Note: the PDK is modified. The flow below ran on ASAP7 with modified .lib files, in which the cells' delays, pin capacitances and power were randomly rescaled. The results are therefore not those of the original ASAP7. The other PDK files (.lef, .gds, wire RC) are unchanged.

--- config.mk ---
export PLATFORM = asap7
export DESIGN_NAME = kettle_heat_controller
export DESIGN_NICKNAME = d
export VERILOG_FILES = /design/src/rtl/kettle_pkg.sv /design/src/rtl/kettle_heat_controller_pwm.sv /design/src/rtl/kettle_heat_controller.sv
export SDC_FILE = /design/constraint.sdc
export NUM_CORES = 1
export LEC_CHECK = 0
export BUFFER_PORTS_ARGS = -buffer_cell BUFx2_ASAP7_75t_R
export CAP_MARGIN = 30
export CORE_MARGIN = 1
export CORE_UTILIZATION = 45
export CORNER = TC
export DETAILED_ROUTE_END_ITERATION = 7
export PLACE_DENSITY = 0.71
export RECOVER_POWER = 25
export SYNTH_ARGS = -nofsm -noshare
export SYNTH_HDL_FRONTEND = slang
export SYNTH_SLANG_ARGS = --single-unit
export TC_NLDM_LIB_FILES = /design/modified/asap7sc7p5t_AO_RVT_TT_nldm_211120.lib /design/modified/asap7sc7p5t_INVBUF_RVT_TT_nldm_220122.lib /design/modified/asap7sc7p5t_OA_RVT_TT_nldm_211120.lib /design/modified/asap7sc7p5t_SIMPLE_RVT_TT_nldm_211120.lib /design/modified/asap7sc7p5t_SEQ_RVT_TT_nldm_220123.lib
--- constraint.sdc ---
# times in ps, capacitances in fF
create_clock -name clk -period 260 [get_ports clk]
set_input_delay 65 -clock clk [delete_from_list [all_inputs] [get_ports clk]]
set_output_delay 65 -clock clk [all_outputs]
set_load 10 [all_outputs]
--- src/rtl/kettle_pkg.sv ---
// Shared definitions for the kettle heater controller.
//  - FSM state encodings (IDLE, HEAT, WARM_OFF, WARM_ON, FAULT)
//  - fault_code encodings shown on the UI
//  - default thermal and timing limits
package kettle_pkg;

  localparam logic [2:0] S_IDLE     = 3'd0;
  localparam logic [2:0] S_HEAT     = 3'd1;
  localparam logic [2:0] S_WARM_OFF = 3'd2;
  localparam logic [2:0] S_WARM_ON  = 3'd3;
  localparam logic [2:0] S_FAULT    = 3'd4;

  localparam logic [1:0] FC_NONE      = 2'b00;
  localparam logic [1:0] FC_OVERTEMP  = 2'b01;
  localparam logic [1:0] FC_LOW_WATER = 2'b10;
  localparam logic [1:0] FC_TIMEOUT   = 2'b11;

  localparam int DEF_MAX_TEMP      = 110;
  localparam int DEF_HYST          = 5;
  localparam int DEF_PWM_PERIOD    = 16;
  localparam int DEF_RAMP_STEP_CYC = 64;
  localparam int DEF_TIMEOUT_CYC   = 4096;

endpackage

--- src/rtl/kettle_heat_controller_pwm.sv ---
// Heater PWM generator.
//  clk, rst : clock and synchronous active-high reset
//  en_i     : heater allowed in the current state
//  duty_i   : on-cycles per period, 0..PWM_PERIOD (PWM_PERIOD = always on)
//  gate_o   : registered heater gate, one cycle behind en_i/duty_i
module kettle_pwm #(
  parameter int PWM_PERIOD = 16,
  parameter int DUTY_W     = $clog2(PWM_PERIOD + 1)
) (
  input  logic              clk,
  input  logic              rst,
  input  logic              en_i,
  input  logic [DUTY_W-1:0] duty_i,
  output logic              gate_o
);

  localparam logic [DUTY_W-1:0] CNT_LAST = DUTY_W'(PWM_PERIOD - 1);

  logic [DUTY_W-1:0] pwm_cnt_q;
  logic              gate_q;

  always_ff @(posedge clk) begin
    if (rst) begin
      pwm_cnt_q <= '0;
      gate_q    <= 1'b0;
    end else begin
      pwm_cnt_q <= (pwm_cnt_q == CNT_LAST) ? '0 : pwm_cnt_q + DUTY_W'(1);
      gate_q    <= en_i & (pwm_cnt_q < duty_i);
    end
  end

  assign gate_o = gate_q;

endmodule

--- src/rtl/kettle_heat_controller.sv ---
// Kettle heater sequencer: soft-start PWM ramp, boil to a latched target,
// optional keep-warm with hysteresis, and safety supervision
// (overtemp, dry boil, heat timeout).
//  clk, rst             : clock, synchronous active-high reset
//  start_button         : start request, rising edge is the event
//  cancel               : abort heat/warm, clear a recoverable fault
//  keep_warm_en         : WARM_OFF vs IDLE on boil completion
//  target_temp          : boil target, latched on start (clamped below MAX_TEMP)
//  temperature_sensor   : water temperature, unsigned
//  water_level_sensor   : 1 = enough water
//  heater               : PWM-gated heater switch
//  heating / keep_warm / fault : state indicators
//  done_pulse           : one cycle after boil completion
//  fault_code           : 00 none, 01 overtemp, 10 low water, 11 timeout
module kettle_heat_controller
  import kettle_pkg::*;
#(
  parameter int DATA_W        = 8,
  parameter int MAX_TEMP      = DEF_MAX_TEMP,
  parameter int HYST          = DEF_HYST,
  parameter int PWM_PERIOD    = DEF_PWM_PERIOD,
  parameter int RAMP_STEP_CYC = DEF_RAMP_STEP_CYC,
  parameter int TIMEOUT_CYC   = DEF_TIMEOUT_CYC
) (
  input  logic              clk,
  input  logic              rst,
  input  logic              start_button,
  input  logic              cancel,
  input  logic              keep_warm_en,
  input  logic [DATA_W-1:0] target_temp,
  input  logic [DATA_W-1:0] temperature_sensor,
  input  logic              water_level_sensor,
  output logic              heater,
  output logic              heating,
  output logic              keep_warm,
  output logic              done_pulse,
  output logic              fault,
  output logic [1:0]        fault_code
);

  localparam int DUTY_W = $clog2(PWM_PERIOD + 1);
  localparam int TMO_W  = $clog2(TIMEOUT_CYC + 1);
  localparam int RAMP_W = $clog2(RAMP_STEP_CYC + 1);

  localparam logic [DATA_W-1:0] MAX_T     = DATA_W'(MAX_TEMP);
  localparam logic [DATA_W-1:0] MAX_LIM   = DATA_W'(MAX_TEMP - 1);
  localparam logic [DATA_W-1:0] RECOVER_T = DATA_W'(MAX_TEMP - HYST);
  localparam logic [DATA_W-1:0] HYST_T    = DATA_W'(HYST);
  localparam logic [DUTY_W-1:0] DUTY_FULL = DUTY_W'(PWM_PERIOD);
  localparam logic [TMO_W-1:0]  TMO_LAST  = TMO_W'(TIMEOUT_CYC - 1);
  localparam logic [TMO_W-1:0]  TMO_MAX   = TMO_W'(TIMEOUT_CYC);
  localparam logic [RAMP_W-1:0] RAMP_LAST = RAMP_W'(RAMP_STEP_CYC - 1);

  function automatic logic [DATA_W-1:0] clamp_tgt(input logic [DATA_W-1:0] t);
    return (t >= MAX_T) ? MAX_LIM : t;
  endfunction

  // Keep-warm low threshold must not wrap when the target is below HYST.
  function automatic logic [DATA_W-1:0] sat_sub(input logic [DATA_W-1:0] a,
                                                input logic [DATA_W-1:0] b);
    return (a >= b) ? a - b : '0;
  endfunction

  logic [2:0]        state_q, state_d;
  logic [DUTY_W-1:0] duty_q, duty_d;
  logic [RAMP_W-1:0] ramp_q, ramp_d;
  logic [TMO_W-1:0]  tmo_q, tmo_d;
  logic [DATA_W-1:0] tgt_q, tgt_d;
  logic [1:0]        fcode_q, fcode_d;
  logic              done_q, done_d;
  logic              start_q;

  logic start_edge, over_temp, dry, pwm_en;

  assign start_edge = start_button & ~start_q;
  assign over_temp  = temperature_sensor >= MAX_T;
  assign dry        = ~water_level_sensor;

  always_comb begin
    state_d = state_q;
    duty_d  = duty_q;
    ramp_d  = ramp_q;
    tmo_d   = tmo_q;
    tgt_d   = tgt_q;
    fcode_d = fcode_q;
    done_d  = 1'b0;
    case (state_q)
      S_IDLE: begin
        if (start_edge) begin
          if (dry) begin
            state_d = S_FAULT;
            fcode_d = FC_LOW_WATER;
          end else if (temperature_sensor < clamp_tgt(target_temp)) begin
            state_d = S_HEAT;
            duty_d  = DUTY_W'(1);
            ramp_d  = '0;
            tmo_d   = '0;
            tgt_d   = clamp_tgt(target_temp);
          end
        end
      end
      S_HEAT: begin
        tmo_d = (tmo_q == TMO_MAX) ? tmo_q : tmo_q + TMO_W'(1);
        if (ramp_q == RAMP_LAST) begin
          ramp_d = '0;
          if (duty_q < DUTY_FULL) duty_d = duty_q + DUTY_W'(1);
        end else begin
          ramp_d = ramp_q + RAMP_W'(1);
        end
        if (over_temp) begin
          state_d = S_FAULT;
          fcode_d = FC_OVERTEMP;
        end else if (dry) begin
          state_d = S_FAULT;
          fcode_d = FC_LOW_WATER;
        end else if (tmo_q == TMO_LAST) begin
          state_d = S_FAULT;
          fcode_d = FC_TIMEOUT;
        end else if (cancel) begin
          state_d = S_IDLE;
        end else if (temperature_sensor >= tgt_q) begin
          done_d  = 1'b1;
          state_d = keep_warm_en ? S_WARM_OFF : S_IDLE;
        end
      end
      S_WARM_OFF, S_WARM_ON: begin
        if (over_temp) begin
          state_d = S_FAULT;
          fcode_d = FC_OVERTEMP;
        end else if (dry) begin
          state_d = S_FAULT;
          fcode_d = FC_LOW_WATER;
        end else if (cancel) begin
          state_d = S_IDLE;
        end else if (state_q == S_WARM_OFF) begin
          if (temperature_sensor <= sat_sub(tgt_q, HYST_T)) begin
            state_d = S_WARM_ON;
            duty_d  = DUTY_FULL;
          end
        end else if (temperature_sensor >= tgt_q) begin
          state_d = S_WARM_OFF;
        end
      end
      S_FAULT: begin
        // Overtemp keeps overriding the displayed cause while it persists.
        if (over_temp) begin
          fcode_d = FC_OVERTEMP;
        end else if (cancel && temperature_sensor < RECOVER_T && !dry) begin
          state_d = S_IDLE;
          fcode_d = FC_NONE;
        end
      end
      default: state_d = S_IDLE;
    endcase
  end

  always_ff @(posedge clk) begin
    if (rst) begin
      state_q <= S_IDLE;
      duty_q  <= '0;
      ramp_q  <= '0;
      tmo_q   <= '0;
      tgt_q   <= '0;
      fcode_q <= FC_NONE;
      done_q  <= 1'b0;
    end else begin
      state_q <= state_d;
      duty_q  <= duty_d;
      ramp_q  <= ramp_d;
      tmo_q   <= tmo_d;
      tgt_q   <= tgt_d;
      fcode_q <= fcode_d;
      done_q  <= done_d;
    end
  end

  // Tracked through reset as well, so a button held across reset release
  // is not mistaken for a fresh press.
  always_ff @(posedge clk) begin
    start_q <= start_button;
  end

  assign pwm_en = (state_q == S_HEAT) || (state_q == S_WARM_ON);

  kettle_pwm #(
    .PWM_PERIOD(PWM_PERIOD),
    .DUTY_W    (DUTY_W)
  ) u_pwm (
    .clk   (clk),
    .rst   (rst),
    .en_i  (pwm_en),
    .duty_i(duty_q),
    .gate_o(heater)
  );

  assign heating    = state_q == S_HEAT;
  assign keep_warm  = (state_q == S_WARM_OFF) || (state_q == S_WARM_ON);
  assign fault      = state_q == S_FAULT;
  assign fault_code = fcode_q;
  assign done_pulse = done_q;

endmodule

--- asap7_excerpts/config.mk ---
# Some lines of asap7/config.mk
# The design's config.mk overrides what is set with ?=.
export DONT_USE_CELLS          = *x1p*_ASAP7* *xp*_ASAP7*
export DONT_USE_CELLS          += SDF* ICG*
export IO_PLACER_H             ?= M4
export IO_PLACER_V             ?= M5
export MIN_ROUTING_LAYER       ?= M2
export MIN_CLK_ROUTING_LAYER   ?= M4
export MAX_ROUTING_LAYER       ?= M7
--- asap7_excerpts/tech.lef ---
# Some lines of asap7/lef/asap7_tech_1x_201209.lef
LAYER M2
  TYPE ROUTING ;
  DIRECTION HORIZONTAL ;
  WIDTH 0.018 ;
  PITCH 0.045 0.036 ;
END M2
LAYER M3
  TYPE ROUTING ;
  DIRECTION VERTICAL ;
  PITCH 0.036 ;
  WIDTH 0.018 ;
END M3
LAYER M4
  TYPE ROUTING ;
  DIRECTION HORIZONTAL ;
  PITCH 0.048 ;
  WIDTH 0.024 ;
END M4
LAYER M5
  TYPE ROUTING ;
  DIRECTION VERTICAL ;
  PITCH 0.048 ;
  WIDTH 0.024 ;
END M5
LAYER M6
  TYPE ROUTING ;
  DIRECTION HORIZONTAL ;
  PITCH 0.064 ;
  WIDTH 0.032 ;
END M6
LAYER M7
  TYPE ROUTING ;
  DIRECTION VERTICAL ;
  PITCH 0.064 ;
  WIDTH 0.032 ;
  TYPE ROUTING ;
  DIRECTION VERTICAL ;
END M7
# Some lines of asap7/lef/asap7sc7p5t_28_R_1x_220121a.lef
SITE asap7sc7p5t
  CLASS CORE ;
  SIZE 0.054 BY 0.270 ;
END asap7sc7p5t
--- asap7_excerpts/setRC.tcl ---
# Some lines of asap7/setRC.tcl
# kohm/um and fF/um, for estimates until the routed wires are extracted.
set_layer_rc -layer M2 -resistance 4.62311E-02 -capacitance 1.84542E-01
set_layer_rc -layer M3 -resistance 3.63251E-02 -capacitance 1.53955E-01
set_layer_rc -layer M4 -resistance 2.03083E-02 -capacitance 1.89434E-01
set_layer_rc -layer M5 -resistance 1.93005E-02 -capacitance 1.71593E-01
set_layer_rc -layer M6 -resistance 1.18619E-02 -capacitance 1.76146E-01
set_layer_rc -layer M7 -resistance 1.25311E-02 -capacitance 1.47030E-01
set_wire_rc -signal -resistance 3.23151E-02 -capacitance 1.73323E-01
set_wire_rc -clock -resistance 5.13971E-02 -capacitance 1.44549E-01
--- asap7_excerpts/modified/cells.lib ---
/* modified .lib: these are not the original PDK's values */
/* An excerpt, not the whole library; the values are the modified ones that the flow read. It holds,
   for a selection of cell families, the type with the most instances after synthesis of run 1. It
   also covers part of the worst setup path after synthesis of run 1. Some of that path's arcs have
   their delay table, with only the index points near the path's slews and loads. Of an arc's
   conditions, only those that set its delay on the path are kept. Further tables are examples, with
   their first few index points only. All files have the units and conditions of the first. Other
   cells, attributes and tables are omitted. */
/* /design/modified/asap7sc7p5t_AO_RVT_TT_nldm_211120.lib (modified) */
library (asap7sc7p5t_AO_RVT_TT_nldm_211120) {
  delay_model : table_lookup;
  capacitive_load_unit (1,ff);
  leakage_power_unit : "1pW";
  time_unit : "1ps";
  voltage_unit : "1V";
  nom_voltage : 0.7;
  lu_table_template (delay_template_7x7_x1) {
    variable_1 : input_net_transition;
    variable_2 : total_output_net_capacitance;
  }
  power_lut_template (power_template_7x7_x1) {
    variable_1 : input_transition_time;
    variable_2 : total_output_net_capacitance;
  }
  cell (AO21x1_ASAP7_75t_R) {
    area : 0.08748;
    leakage_power () {
      value : 99.4931;
    }
    pin (Y) {
      direction : output;
      function : "(A1 * A2) + (B)";
      internal_power () {
        related_pin : "B";
        when : "(!A1 * !A2)";
        rise_power (power_template_7x7_x1) {
          index_1 ("5, 10");
          index_2 ("0.72, 1.44");
          values ( \
            "0.135436, 0.140869", \
            "0.129862, 0.134988" \
          );
        }
      }
    }
    pin (A1) {
      direction : input;
      capacitance : 0.405898;
      rise_capacitance : 0.405898;
      fall_capacitance : 0.39966;
    }
    pin (A2) {
      direction : input;
      capacitance : 0.416115;
      rise_capacitance : 0.416115;
      fall_capacitance : 0.415815;
    }
    pin (B) {
      direction : input;
      capacitance : 0.416638;
      rise_capacitance : 0.412092;
      fall_capacitance : 0.416638;
    }
  }
  cell (AO22x1_ASAP7_75t_R) {
    area : 0.13122;
    pin (Y) {
      direction : output;
      function : "(A1 * A2) + (B1 * B2)";
      timing () {
        related_pin : "B1";
        timing_sense : positive_unate;
        timing_type : combinational;
        when : "(!A1 * A2 * B2)";
        cell_fall (delay_template_7x7_x1) {
          index_1 ("10, 20, 40");
          index_2 ("0.72, 1.44");
          values ( \
            "17.5086, 19.7255", \
            "19.7327, 21.9515", \
            "23.8646, 26.0882" \
          );
        }
      }
    }
    pin (A1) {
      direction : input;
      capacitance : 0.272499;
      rise_capacitance : 0.272499;
      fall_capacitance : 0.272097;
    }
    pin (A2) {
      direction : input;
      capacitance : 0.29826;
      rise_capacitance : 0.295109;
      fall_capacitance : 0.29826;
    }
    pin (B1) {
      direction : input;
      capacitance : 0.28976;
      rise_capacitance : 0.28976;
      fall_capacitance : 0.28586;
    }
    pin (B2) {
      direction : input;
      capacitance : 0.309113;
      rise_capacitance : 0.309113;
      fall_capacitance : 0.308964;
    }
  }
}
/* /design/modified/asap7sc7p5t_INVBUF_RVT_TT_nldm_220122.lib (modified) */
library (asap7sc7p5t_INVBUF_RVT_TT_nldm_211120) {
  lu_table_template (delay_template_7x7_x1) {
    variable_1 : input_net_transition;
    variable_2 : total_output_net_capacitance;
  }
  cell (BUFx2_ASAP7_75t_R) {
    area : 0.0729;
    leakage_power () {
      value : 151.433;
    }
    pin (Y) {
      direction : output;
      function : "A";
    }
    pin (A) {
      direction : input;
      capacitance : 0.384681;
      rise_capacitance : 0.384681;
      fall_capacitance : 0.384646;
    }
  }
  cell (BUFx6f_ASAP7_75t_R) {
    area : 0.1458;
    pin (Y) {
      direction : output;
      function : "A";
      timing () {
        related_pin : "A";
        timing_sense : positive_unate;
        timing_type : combinational;
        cell_fall (delay_template_7x7_x1) {
          index_1 ("5, 10");
          index_2 ("2.88, 5.76");
          values ( \
            "9.67204, 11.0436", \
            "10.7883, 12.1611" \
          );
        }
      }
    }
    pin (A) {
      direction : input;
      capacitance : 0.866066;
      rise_capacitance : 0.865217;
      fall_capacitance : 0.866066;
    }
  }
  cell (INVx1_ASAP7_75t_R) {
    area : 0.04374;
    leakage_power () {
      value : 42.4618;
    }
    pin (Y) {
      direction : output;
      function : "!A";
      timing () {
        related_pin : "A";
        timing_sense : negative_unate;
        timing_type : combinational;
        cell_rise (delay_template_7x7_x1) {
          index_1 ("5, 10, 20");
          index_2 ("0.72, 1.44, 2.88");
          values ( \
            "4.62779, 6.59364, 10.4356", \
            "5.82857, 7.78265, 11.5996", \
            "7.76744, 10.23, 14.1803" \
          );
        }
      }
    }
    pin (A) {
      direction : input;
      capacitance : 0.533138;
      rise_capacitance : 0.533138;
      fall_capacitance : 0.532896;
    }
  }
}
/* /design/modified/asap7sc7p5t_OA_RVT_TT_nldm_211120.lib (modified) */
library (asap7sc7p5t_OA_RVT_TT_nldm_211120) {
  lu_table_template (delay_template_7x7_x1) {
    variable_1 : input_net_transition;
    variable_2 : total_output_net_capacitance;
  }
  power_lut_template (power_template_7x7_x1) {
    variable_1 : input_transition_time;
    variable_2 : total_output_net_capacitance;
  }
  cell (OA21x2_ASAP7_75t_R) {
    area : 0.10206;
    leakage_power () {
      value : 243.616;
    }
    pin (Y) {
      direction : output;
      function : "(A1 * B) + (A2 * B)";
      internal_power () {
        related_pin : "B";
        when : "(!A1 * A2)";
        rise_power (power_template_7x7_x1) {
          index_1 ("5, 10");
          index_2 ("1.44, 2.88");
          values ( \
            "0.320952, 0.336462", \
            "0.31411, 0.329152" \
          );
        }
      }
    }
    pin (A1) {
      direction : input;
      capacitance : 0.477028;
      rise_capacitance : 0.470545;
      fall_capacitance : 0.477028;
    }
    pin (A2) {
      direction : input;
      capacitance : 0.503006;
      rise_capacitance : 0.502175;
      fall_capacitance : 0.503006;
    }
    pin (B) {
      direction : input;
      capacitance : 0.492482;
      rise_capacitance : 0.492482;
      fall_capacitance : 0.485995;
    }
  }
  cell (OAI21x1_ASAP7_75t_R) {
    area : 0.11664;
    pin (Y) {
      direction : output;
      function : "(!A1 * !A2) + (!B)";
      timing () {
        related_pin : "B";
        timing_sense : negative_unate;
        timing_type : combinational;
        when : "(!A1 * A2)";
        cell_rise (delay_template_7x7_x1) {
          index_1 ("10, 20");
          index_2 ("0.72, 1.44");
          values ( \
            "4.40947, 5.35071", \
            "5.83503, 7.12037" \
          );
        }
      }
    }
    pin (A1) {
      direction : input;
      capacitance : 0.956664;
      rise_capacitance : 0.956664;
      fall_capacitance : 0.943463;
    }
    pin (A2) {
      direction : input;
      capacitance : 0.819147;
      rise_capacitance : 0.819147;
      fall_capacitance : 0.819083;
    }
    pin (B) {
      direction : input;
      capacitance : 1.07559;
      rise_capacitance : 1.07375;
      fall_capacitance : 1.07559;
    }
  }
}
/* /design/modified/asap7sc7p5t_SIMPLE_RVT_TT_nldm_211120.lib (modified) */
library (asap7sc7p5t_SIMPLE_RVT_TT_nldm_211120) {
  lu_table_template (delay_template_7x7_x1) {
    variable_1 : input_net_transition;
    variable_2 : total_output_net_capacitance;
  }
  cell (AND2x4_ASAP7_75t_R) {
    area : 0.1458;
    pin (Y) {
      direction : output;
      function : "(A * B)";
      timing () {
        related_pin : "A";
        timing_sense : positive_unate;
        timing_type : combinational;
        cell_fall (delay_template_7x7_x1) {
          index_1 ("5, 10");
          index_2 ("2.88, 5.76");
          values ( \
            "13.6972, 15.8853", \
            "14.9373, 17.1299" \
          );
        }
      }
    }
    pin (A) {
      direction : input;
      capacitance : 0.869397;
      rise_capacitance : 0.869397;
      fall_capacitance : 0.850119;
    }
    pin (B) {
      direction : input;
      capacitance : 0.838454;
      rise_capacitance : 0.837633;
      fall_capacitance : 0.838454;
    }
  }
  cell (AND3x1_ASAP7_75t_R) {
    area : 0.08748;
    leakage_power () {
      value : 139.049;
    }
    pin (Y) {
      direction : output;
      function : "(A * B * C)";
    }
    pin (A) {
      direction : input;
      capacitance : 0.501292;
      rise_capacitance : 0.500737;
      fall_capacitance : 0.501292;
    }
    pin (B) {
      direction : input;
      capacitance : 0.470063;
      rise_capacitance : 0.470063;
      fall_capacitance : 0.459936;
    }
    pin (C) {
      direction : input;
      capacitance : 0.469446;
      rise_capacitance : 0.469446;
      fall_capacitance : 0.458385;
    }
  }
  cell (MAJx2_ASAP7_75t_R) {
    area : 0.13122;
    leakage_power () {
      value : 314.626;
    }
    pin (Y) {
      direction : output;
      function : "(A * B) + (A * C) + (B * C)";
      timing () {
        related_pin : "A";
        timing_sense : positive_unate;
        timing_type : combinational;
        cell_rise (delay_template_7x7_x1) {
          index_1 ("5, 10");
          index_2 ("1.44, 2.88");
          values ( \
            "11.7755, 13.865", \
            "12.5771, 14.6625" \
          );
        }
      }
    }
    pin (A) {
      direction : input;
      capacitance : 0.549809;
      rise_capacitance : 0.549474;
      fall_capacitance : 0.549809;
    }
    pin (B) {
      direction : input;
      capacitance : 1.03749;
      rise_capacitance : 1.02927;
      fall_capacitance : 1.03749;
    }
    pin (C) {
      direction : input;
      capacitance : 0.882289;
      rise_capacitance : 0.882289;
      fall_capacitance : 0.881524;
    }
  }
  cell (NAND2x1_ASAP7_75t_R) {
    area : 0.08748;
    leakage_power () {
      value : 129.554;
    }
    pin (Y) {
      direction : output;
      function : "(!A) + (!B)";
      timing () {
        related_pin : "A";
        timing_sense : negative_unate;
        timing_type : combinational;
        cell_rise (delay_template_7x7_x1) {
          index_1 ("5, 10");
          index_2 ("0.72, 1.44, 2.88");
          values ( \
            "9.96202, 12.8076, 18.3579", \
            "11.6088, 14.5478, 20.0796" \
          );
        }
      }
    }
    pin (A) {
      direction : input;
      capacitance : 0.841656;
      rise_capacitance : 0.841656;
      fall_capacitance : 0.810875;
    }
    pin (B) {
      direction : input;
      capacitance : 0.841781;
      rise_capacitance : 0.840517;
      fall_capacitance : 0.841781;
    }
  }
  cell (NOR2x1_ASAP7_75t_R) {
    area : 0.08748;
    leakage_power () {
      value : 89.4485;
    }
    pin (Y) {
      direction : output;
      function : "(!A * !B)";
      timing () {
        related_pin : "A";
        timing_sense : negative_unate;
        timing_type : combinational;
        cell_rise (delay_template_7x7_x1) {
          index_1 ("5, 10, 20");
          index_2 ("0.72, 1.44");
          values ( \
            "8.9263, 11.6247", \
            "10.3724, 13.0921", \
            "12.6685, 15.6948" \
          );
        }
      }
    }
    pin (A) {
      direction : input;
      capacitance : 0.720979;
      rise_capacitance : 0.693895;
      fall_capacitance : 0.720979;
    }
    pin (B) {
      direction : input;
      capacitance : 0.73237;
      rise_capacitance : 0.73237;
      fall_capacitance : 0.730591;
    }
  }
  cell (OR3x1_ASAP7_75t_R) {
    area : 0.08748;
    leakage_power () {
      value : 158.058;
    }
    pin (Y) {
      direction : output;
      function : "(A) + (B) + (C)";
    }
    pin (A) {
      direction : input;
      capacitance : 0.579679;
      rise_capacitance : 0.579679;
      fall_capacitance : 0.577624;
    }
    pin (B) {
      direction : input;
      capacitance : 0.542001;
      rise_capacitance : 0.530908;
      fall_capacitance : 0.542001;
    }
    pin (C) {
      direction : input;
      capacitance : 0.542281;
      rise_capacitance : 0.530154;
      fall_capacitance : 0.542281;
    }
  }
  cell (OR5x1_ASAP7_75t_R) {
    area : 0.11664;
    pin (Y) {
      direction : output;
      function : "(A) + (B) + (C) + (D) + (E)";
      timing () {
        related_pin : "E";
        timing_sense : positive_unate;
        timing_type : combinational;
        cell_fall (delay_template_7x7_x1) {
          index_1 ("5, 10");
          index_2 ("0.72, 1.44");
          values ( \
            "27.2569, 29.9915", \
            "27.9181, 30.6306" \
          );
        }
      }
    }
    pin (A) {
      direction : input;
      capacitance : 0.506328;
      rise_capacitance : 0.506328;
      fall_capacitance : 0.504991;
    }
    pin (B) {
      direction : input;
      capacitance : 0.460274;
      rise_capacitance : 0.448993;
      fall_capacitance : 0.460274;
    }
    pin (C) {
      direction : input;
      capacitance : 0.458646;
      rise_capacitance : 0.447042;
      fall_capacitance : 0.458646;
    }
    pin (D) {
      direction : input;
      capacitance : 0.459263;
      rise_capacitance : 0.4479;
      fall_capacitance : 0.459263;
    }
    pin (E) {
      direction : input;
      capacitance : 0.495825;
      rise_capacitance : 0.483639;
      fall_capacitance : 0.495825;
    }
  }
  cell (XOR2x2_ASAP7_75t_R) {
    area : 0.16038;
    leakage_power () {
      value : 253.653;
    }
    pin (Y) {
      direction : output;
      function : "(A * !B) + (!A * B)";
      timing () {
        related_pin : "A";
        timing_sense : positive_unate;
        timing_type : combinational;
        when : "!B";
        cell_rise (delay_template_7x7_x1) {
          index_1 ("5, 10, 20");
          index_2 ("1.44, 2.88, 5.76");
          values ( \
            "15.2302, 17.8132, 22.24", \
            "16.0278, 18.609, 23.0357", \
            "17.5067, 20.0758, 24.4871" \
          );
        }
      }
    }
    pin (A) {
      direction : input;
      capacitance : 0.828753;
      rise_capacitance : 0.755232;
      fall_capacitance : 0.828753;
    }
    pin (B) {
      direction : input;
      capacitance : 0.874828;
      rise_capacitance : 0.874828;
      fall_capacitance : 0.867903;
    }
  }
}
/* /design/modified/asap7sc7p5t_SEQ_RVT_TT_nldm_220123.lib (modified) */
library (asap7sc7p5t_SEQ_RVT_TT_nldm_220123) {
  lu_table_template (delay_template_7x7) {
    variable_1 : input_net_transition;
    variable_2 : total_output_net_capacitance;
  }
  power_lut_template (passive_power_template_7x1) {
    variable_1 : input_transition_time;
  }
  cell (DFFHQNx1_ASAP7_75t_R) {
    area : 0.2916;
    leakage_power () {
      value : 376.769;
    }
    pin (QN) {
      direction : output;
      function : "IQN";
      timing () {
        related_pin : "CLK";
        timing_sense : non_unate;
        timing_type : rising_edge;
        cell_rise (delay_template_7x7) {
          index_1 ("5, 10");
          index_2 ("0.72, 1.44, 2.88");
          values ( \
            "24.3805, 26.9144, 31.0413", \
            "25.2779, 27.8146, 31.9425" \
          );
        }
      }
    }
    pin (CLK) {
      direction : input;
      capacitance : 0.460494;
      rise_capacitance : 0.460233;
      fall_capacitance : 0.460494;
      internal_power () {
        when : "(!D * !QN)";
        fall_power (passive_power_template_7x1) {
          index_1 ("5, 10, 20");
          values ( \
            "0.70582, 0.701598, 0.694342" \
          );
        }
      }
    }
    pin (D) {
      direction : input;
      capacitance : 0.542057;
      rise_capacitance : 0.542057;
      fall_capacitance : 0.539035;
    }
    ff (IQN,IQNN) {
      clocked_on : "CLK";
      next_state : "!D";
    }
  }
}
Results with the modified .lib:
* Cells and area after synthesis of run 1, for the excerpt's cell types
Cells by type:
- INVx1 | number 49, total area 2.143 um^2
- DFFHQNx1 | number 45, total area 13.122 um^2
- AO21x1 | number 32, total area 2.799 um^2
- BUFx2 | number 32, total area 2.333 um^2
- OA21x2 | number 26, total area 2.654 um^2
- OR3x1 | number 24, total area 2.100 um^2
- AND3x1 | number 23, total area 2.012 um^2
- NAND2x1 | number 21, total area 1.837 um^2
- NOR2x1 | number 20, total area 1.750 um^2
- OAI21x1 | number 16, total area 1.866 um^2
- AO22x1 | number 5, total area 0.656 um^2
- OR5x1 | number 5, total area 0.583 um^2
- XOR2x2 | number 4, total area 0.642 um^2
- BUFx6f | number 3, total area 0.437 um^2
- MAJx2 | number 3, total area 0.394 um^2
- AND2x4 | number 2, total area 0.292 um^2
- types not in the excerpt (22) | number 139, total area 16.548 um^2
- all cells | number 449, total area 52.167 um^2

* Worst setup path after synthesis of run 1, arc by arc
OpenSTA, ideal clock, no wires.
Start of the path: kind in2reg, arrival at the input port 65.0 ps
Arc by arc:
- BUFx3 | timing arc A to Y, edge in and out fall to fall, input transition 0.0 ps, load capacitance 4.23 fF, cell delay 11.5 ps
- AND2x4 | timing arc A to Y, edge in and out fall to fall, input transition 8.7 ps, load capacitance 1.94 fF, cell delay 13.9 ps
- OR3x1 | timing arc C to Y, edge in and out fall to fall, input transition 5.9 ps, load capacitance 2.39 fF, cell delay 21.4 ps
- AO22x1 | timing arc B1 to Y, edge in and out fall to fall, input transition 13.8 ps, load capacitance 0.35 fF, cell delay 17.2 ps
- AO221x1 | timing arc B2 to Y, edge in and out fall to fall, input transition 6.0 ps, load capacitance 1.56 fF, cell delay 21.3 ps
- AO21x1 | timing arc A2 to Y, edge in and out fall to fall, input transition 11.9 ps, load capacitance 1.12 fF, cell delay 15.1 ps
- AO21x1 | timing arc B to Y, edge in and out fall to fall, input transition 8.4 ps, load capacitance 3.30 fF, cell delay 21.0 ps
- OR4x1 | timing arc A to Y, edge in and out fall to fall, input transition 17.7 ps, load capacitance 0.87 fF, cell delay 21.1 ps
- BUFx6f | timing arc A to Y, edge in and out fall to fall, input transition 9.1 ps, load capacitance 5.30 fF, cell delay 11.7 ps
- OR5x1 | timing arc E to Y, edge in and out fall to fall, input transition 6.5 ps, load capacitance 1.08 fF, cell delay 28.8 ps
- OAI21x1 | timing arc B to Y, edge in and out fall to rise, input transition 11.3 ps, load capacitance 0.54 fF, cell delay 4.4 ps
At the end point: data arrival time 252.5 ps, data required time 251.6 ps, slack -0.9 ps

Results with the modified .lib:
==> run metrics, run 1 <==
outcome=finished, final reports clean; Slew Limit Fails=0; Vias/cell=between 7 and 8; critical path class=flop to primary output; Post-CTS Setup Bufs=0; # IOs=29; sw frac=30.8%; FF/Latch Area=approximately 13 um2; design area=56.1 um2; Routability Congestion=0.561; final hold viol count=0; All-Layer GR Usage=a little over 7%; clk buf depth=2; final core utilization=between 40% and 50%; Worst Setup SP=state_q[2]$_SDFFE_PP0P_; Setup violations, final=0; post-synthesis cell area=52.2 um2; Critical Path Start Type=flop; sequential element share of the synthesized area=25.2%; DR vias=3969; Pleak=roughly 66 nW; Crit Reg-Reg Endpoint=duty_q[1]$_SDFFE_PP0P_; Reg power frac=~29%; CTS sink count=45; number of iterations in the first detailed-routing pass=4; Fin Setup TNS=0 ps; PD cells=~21000 nW/um2; r2r setup slk=between 20 and 25 ps; worst-margin pin slew=between 50 and 60 ps; Critical Path Sink=heating; Yosys cell types=38; VDD IR max=approximately 8300 uV; core area=around 110 um2; cts hold-fix bufs=0; CTS resizes=0; combinational share of power=between 50% and 60%; HPWL after DPL=between 700 and 800 um; Internal=approximately 0.00080 W; Clock H-tree levels=2; Synth async-reset ratio=0%; clock latency on the worst-skew pair=around 34 ps; CTS tree=built; Net Switching=~0.00036 W; # fillers=619; FF+latch count, synth=45; share of post-route cells with drive strength above 1=around a third; largest net degree at the start of global routing=22; global-route wire length before repair=~1600 um; CP arrival=about 180 ps; global route overflow=0; Die H=12.8 um; Initial Util=between 40 and 50%; min Tclk post-route=between 200 and 250 ps; I/O Buffers=28; clock-pin slew on the worst setup and hold paths=between 15 and 20 ps; Nets=approximately 480; Mapped Cells=~450; total routed wirelength=972 um; CP endpoint kind=primary output; Core Rows=39; ANT cells=0; Initial DRC Count=49; vias in the first global route=roughly 3600; Maximum Capacitance Violations=0; yosys warns=1; Max Fclk=between 4000 and 5000 MHz; Layout Skew=3.13 ps; Cell Count, Final, Fillers Out=approximately 540; Critical Path RT=~200 ps; placed cells=between 500 and 600; Die X=between 10 and 15 um; reg2reg start=tgt_q[3]$_SDFFE_PP0P_; relative slew slack=about 82%; post-synthesis net count=471; Inserted Clock Buffers=5; RSZ-0062 raised after global routing=false; worst min-delay path class=flop to flop; post-route DRC violation count=0; CP max FO=21; Avg Cell Area, Syn=0.116 um2; area occupied by multi-input gates=between 30 and 40 um2; leading register cell type out of synthesis=DFFHQNx1; die area=163 um2; remaining antenna violation count=0; Area after DPL=55.0 um2; Wirelength per Cell=around 1.8 um; period utilization=between 90% and 100%; Area Growth Syn to Fin=7.63%; clock power share=17.8%; Register-to-Register Path Depth=9; CTS root buffer=BUFx4
## cells by family after synthesis
family | after synthesis | share of synthesized area, %
compound gates | 148 | 33.6
flops | 45 | 25.2
fa+ha+maj | 3 | 0.755
xor+xnor | 9 | 2.82
simple gates | 151 | 26.7
buf+inv | 93 | 10.9
## power groups by stage
stage	sequential [W]	combinational, W	clock (W)
5_1_grt	0.000335	0.000643	0.000212
3_3_place_gp	0.000342	0.000614	0
3_5_place_dp	0.000342	0.000617	0
4_1_cts	0.000333	0.000619	0.000207
6_report	0.000333	0.000618	0.000205
2_1_floorplan	0.000319	0.000567	0
## worst max-delay path: stages, from the launching register on
cell,delay [ps]
DFFHQNx1,41
NAND2x1,30
OR2x2,21
INVx1,8
BUFx3,21
BUFx2,26
## layer usage
metal	routed length, um	vias up	track usage (%)
M1	-	1614	-
M2	374	2150	16.5
M3	496	185	15.3
M4	80	20	1.82
M5	21	0	1.56
M6	0	0	0
M7	0	-	0
## placed cells by master, fill, tap and decap left out, types with 4 or more instances in the layout
cell type / instances
AO21x1: 31
OA21x2: 26
AOI21x1: 17
AO32x1: 5
NAND2x1: 21
OA31x2: 4
NOR2x1: 20
AO221x1: 5
OR4x1: 15
XOR2x2: 4
AO22x1: 5
AND4x1: 12
DFFHQNx1: 45
BUFx4: 5
OR5x1: 5
INVx1: 49
OAI21x1: 16
BUFx2: 29
AND3x1: 23
AND2x2: 16
OA211x2: 20
AOI211x1: 4
OR3x1: 24
BUFx3: 19
OR2x2: 12
## worst min path at each step
stage,startpoint,end,slack [ps],cells after the start
6_report,ramp_q[6]$_SDFFE_PP0P_,ramp_q[6]$_SDFFE_PP0P_,32,2
4_1_cts,ramp_q[6]$_SDFFE_PP0P_,ramp_q[6]$_SDFFE_PP0P_,32,2
3_3_place_gp,ramp_q[6]$_SDFFE_PP0P_,ramp_q[6]$_SDFFE_PP0P_,32,2
3_5_place_dp,ramp_q[6]$_SDFFE_PP0P_,ramp_q[6]$_SDFFE_PP0P_,32,2
2_1_floorplan,ramp_q[6]$_SDFFE_PP0P_,ramp_q[6]$_SDFFE_PP0P_,31,2
5_1_grt,ramp_q[6]$_SDFFE_PP0P_,ramp_q[6]$_SDFFE_PP0P_,33,2
## through the flow
step / setup slack, ps / hold slack (ps) / power (W)
floorplan: 0.471 / 30.8 / 0.000886
global placement: 5.42 / 31.8 / 0.000955
detailed placement: 4.52 / 31.7 / 0.000958
CTS: 11.9 / 31.9 / 0.00116
global route: 3.23 / 32.9 / 0.00119
finish: 11.1 / 32.3 / 0.00116
## state kept, by name, summed over array words and instances, names as in the netlist
signal / count
ramp_q: 7
u_pwm.pwm_cnt_q: 5
state_q: 3
duty_q: 5
start_q: 1
done_pulse: 1
tgt_q: 7
u_pwm.gate_o: 1
fault_code: 2
tmo_q: 13
## final cells by class
| type | count | share of cell area, % |
|---|---|---|
| timing repair buffer | 50 | 7.24 |
| clock buffer | 7 | 1.90 |
| inverter | 49 | 3.82 |
| multi-input combinational | 311 | 59.4 |
| tap | 78 | 4.05 |
| clock inverter | 1 | 0.208 |
| sequential | 45 | 23.4 |
## synthesized netlist by cell type, types with 16 or more instances
cell type / instances / area, um2
OR3x1: 24 / 2.10
NAND2x1: 21 / 1.84
NOR2x1: 20 / 1.75
OAI21x1: 16 / 1.87
OA211x2: 20 / 2.33
AND3x1: 23 / 2.01
AO21x1: 32 / 2.80
AND2x2: 16 / 1.40
BUFx2: 32 / 2.33
INVx1: 49 / 2.14
DFFHQNx1: 45 / 13.1
OA21x2: 26 / 2.65
AOI21x1: 17 / 1.98
(Power assumes the default switching activity.)
==> inputs of run 2 (changes only) <==
Settings changed: CORE_MARGIN 1 to 1.2.
Results with the modified .lib:
==> run metrics, run 2 (synthesis gave the netlist of run 1 again) <==
outcome=finished, final reports clean; global-route wire length before repair=1630 um (+0.49%); cts hold-fix bufs=0 (unchanged); leading cell types in the layout, fill and taps excluded=INVx1, DFFHQNx1, AO21x1; Slew Limit Fails=0 (unchanged); VDD IR max=9150 uV (+10%); largest net degree at the start of global routing=22 (unchanged); CTS sink count=45 (unchanged); Setup violations, final=0 (unchanged); Nets=484 (unchanged); Critical Path Start Type=flop; Initial DRC Count=67 (+37%); post-route DRC violation count=0 (unchanged); Layout Skew=3.09 ps (-0.0357 ps); r2r setup slk=27 ps (+5 ps); biggest regs=tmo_q (13), ramp_q (7), tgt_q (7); clk buf depth=2 (unchanged); Routability Congestion=0.559 (-0.46%); min Tclk post-route=248 ps (-0.622 ps); Maximum Capacitance Violations=0 (unchanged); CP max-delay cell=DFFHQNx1; CP arrival=183 ps (about the same); die area=173 um2 (+6.4%); Inserted Clock Buffers=5 (unchanged); final hold viol count=0 (unchanged); FF/Latch Area=13.1 um2 (unchanged); clock latency on the worst-skew pair=35 ps (about the same); core area=113 um2 (unchanged); ANT cells=0 (unchanged); number of iterations in the first detailed-routing pass=4 (unchanged); Max Fclk=4030 MHz (+0.25%); Fin Setup TNS=0 ps (unchanged); CP max FO=21 (unchanged); Worst Setup SP=state_q[2]$_SDFFE_PP0P_; final core utilization=49.7% (-0.21 points); final hold slack=31.6 ps (-0.657 ps); Area Growth Syn to Fin=7.18%; worst min-delay path class=flop to flop; Vias/cell=7.29 (-0.63%); Critical Path RT=195 ps (about the same); PD cells=19300 nW/um2 (-6.3%); critical-path cell list=NAND2x1, OR2x2, INVx1, BUFx3, BUFx2; Critical Path Max Stage Delay=41 ps (about the same); Pleak=64.7 nW (-1.5%); All-Layer GR Usage=6.72% (-0.55 points); clock-pin slew on the worst setup and hold paths=21 ps (+3 ps); vias in the first global route=3754 (+3.2%); register name with the most flops=tmo_q; Crit Reg-Reg Endpoint=duty_q[2]$_SDFFE_PP0P_; CP endpoint kind=primary output; Post-CTS Setup Bufs=0 (unchanged); Critical Path Sink=heating; # IOs=29 (unchanged); CTS tree=built; CTS root buffer=BUFx4; reg2reg start=tgt_q[0]$_SDFFE_PP0P_; max reg flops=13 (unchanged); share of post-route cells with drive strength above 1=34.1% (unchanged); Register-to-Register Path Depth=10 (+1); Core Rows=39 (unchanged); total routed wirelength=973 um (+0.10%); area occupied by multi-input gates=33.4 um2 (unchanged); worst-margin pin slew=60.7 ps (+4.12 ps); DR vias=3944 (-0.63%); Die H=13.2 um (+3.1%); Initial Util=46.3% (unchanged); I/O Buffers=28 (unchanged); RSZ-0062 raised after global routing=false; Wirelength per Cell=1.80 um (+0.10%); CTS resizes=0 (unchanged); Die X=13.2 um (+3.1%); relative slew slack=81.0% (-1.3 points); Clock H-tree levels=2 (unchanged); remaining antenna violation count=0 (unchanged); global route overflow=0 (unchanged); HPWL after DPL=757 um (+0.59%); # fillers=605 (-2.3%); critical path class=flop to primary output; most common cell after layout, fill and taps aside=INVx1; period utilization=95.5% (-0.24 points)
## run 2: report_power, final
part	total (W)	switching, W	internal, W	leakage, nW
sequential	0.000331	0.0000310	0.000300	16.3
clock	0.000138	0.0000736	0.0000648	0.950
combinational	0.000609	0.000256	0.000352	47.5
total	0.00108	0.000361	0.000718	64.7
## run 2: critical path: cells and delay by family (launching register included)
kind	cells	cell delay [ps]
buffers and inverters	3	55
flip-flops	1	41
AND/OR/NAND/NOR	2	49
## run 2: through the flow
step / worst slack (ps) / cells / power (W) / instance area (um2)
3_5_place_dp: 2.56 / 533 / 0.000949 / 54.9
6_report: 11.7 / 541 / 0.00108 / 55.9
4_1_cts: 11.7 / 541 / 0.00108 / 55.9
3_3_place_gp: 5.25 / 533 / 0.000947 / 54.9
5_1_grt: 2.60 / 541 / 0.00111 / 55.9
2_1_floorplan: 0.471 / 449 / 0.000886 / 52.2
## run 2: layer usage
layer  track usage, %  routed length (um)  share of wire, %
M4               1.64                  61               6.3
M6                  0                   0                 0
M2               14.4                 380                39
M5               1.16                  19               2.0
M7                  0                   0                 0
M3               14.9                 513                53
## run 2: layout make-up
cell class | instances | area share [%]
tap | 78 | 4.07
clock buffer | 5 | 0.913
multi-input combinational | 311 | 59.7
inverter | 49 | 3.83
timing repair buffer | 50 | 7.17
sequential | 45 | 23.5
clock inverter | 3 | 0.887
## run 2: worst min path at each step
stage,from,to,slack (ps),cells after the start
after detailed placement,ramp_q[6]$_SDFFE_PP0P_,ramp_q[6]$_SDFFE_PP0P_,32,2
after CTS,ramp_q[6]$_SDFFE_PP0P_,ramp_q[6]$_SDFFE_PP0P_,32,2
after floorplan,ramp_q[6]$_SDFFE_PP0P_,ramp_q[6]$_SDFFE_PP0P_,31,2
final,ramp_q[6]$_SDFFE_PP0P_,ramp_q[6]$_SDFFE_PP0P_,32,2
after global placement,ramp_q[6]$_SDFFE_PP0P_,ramp_q[6]$_SDFFE_PP0P_,32,2
after global routing,start_button,start_q$_DFF_P_,34,1
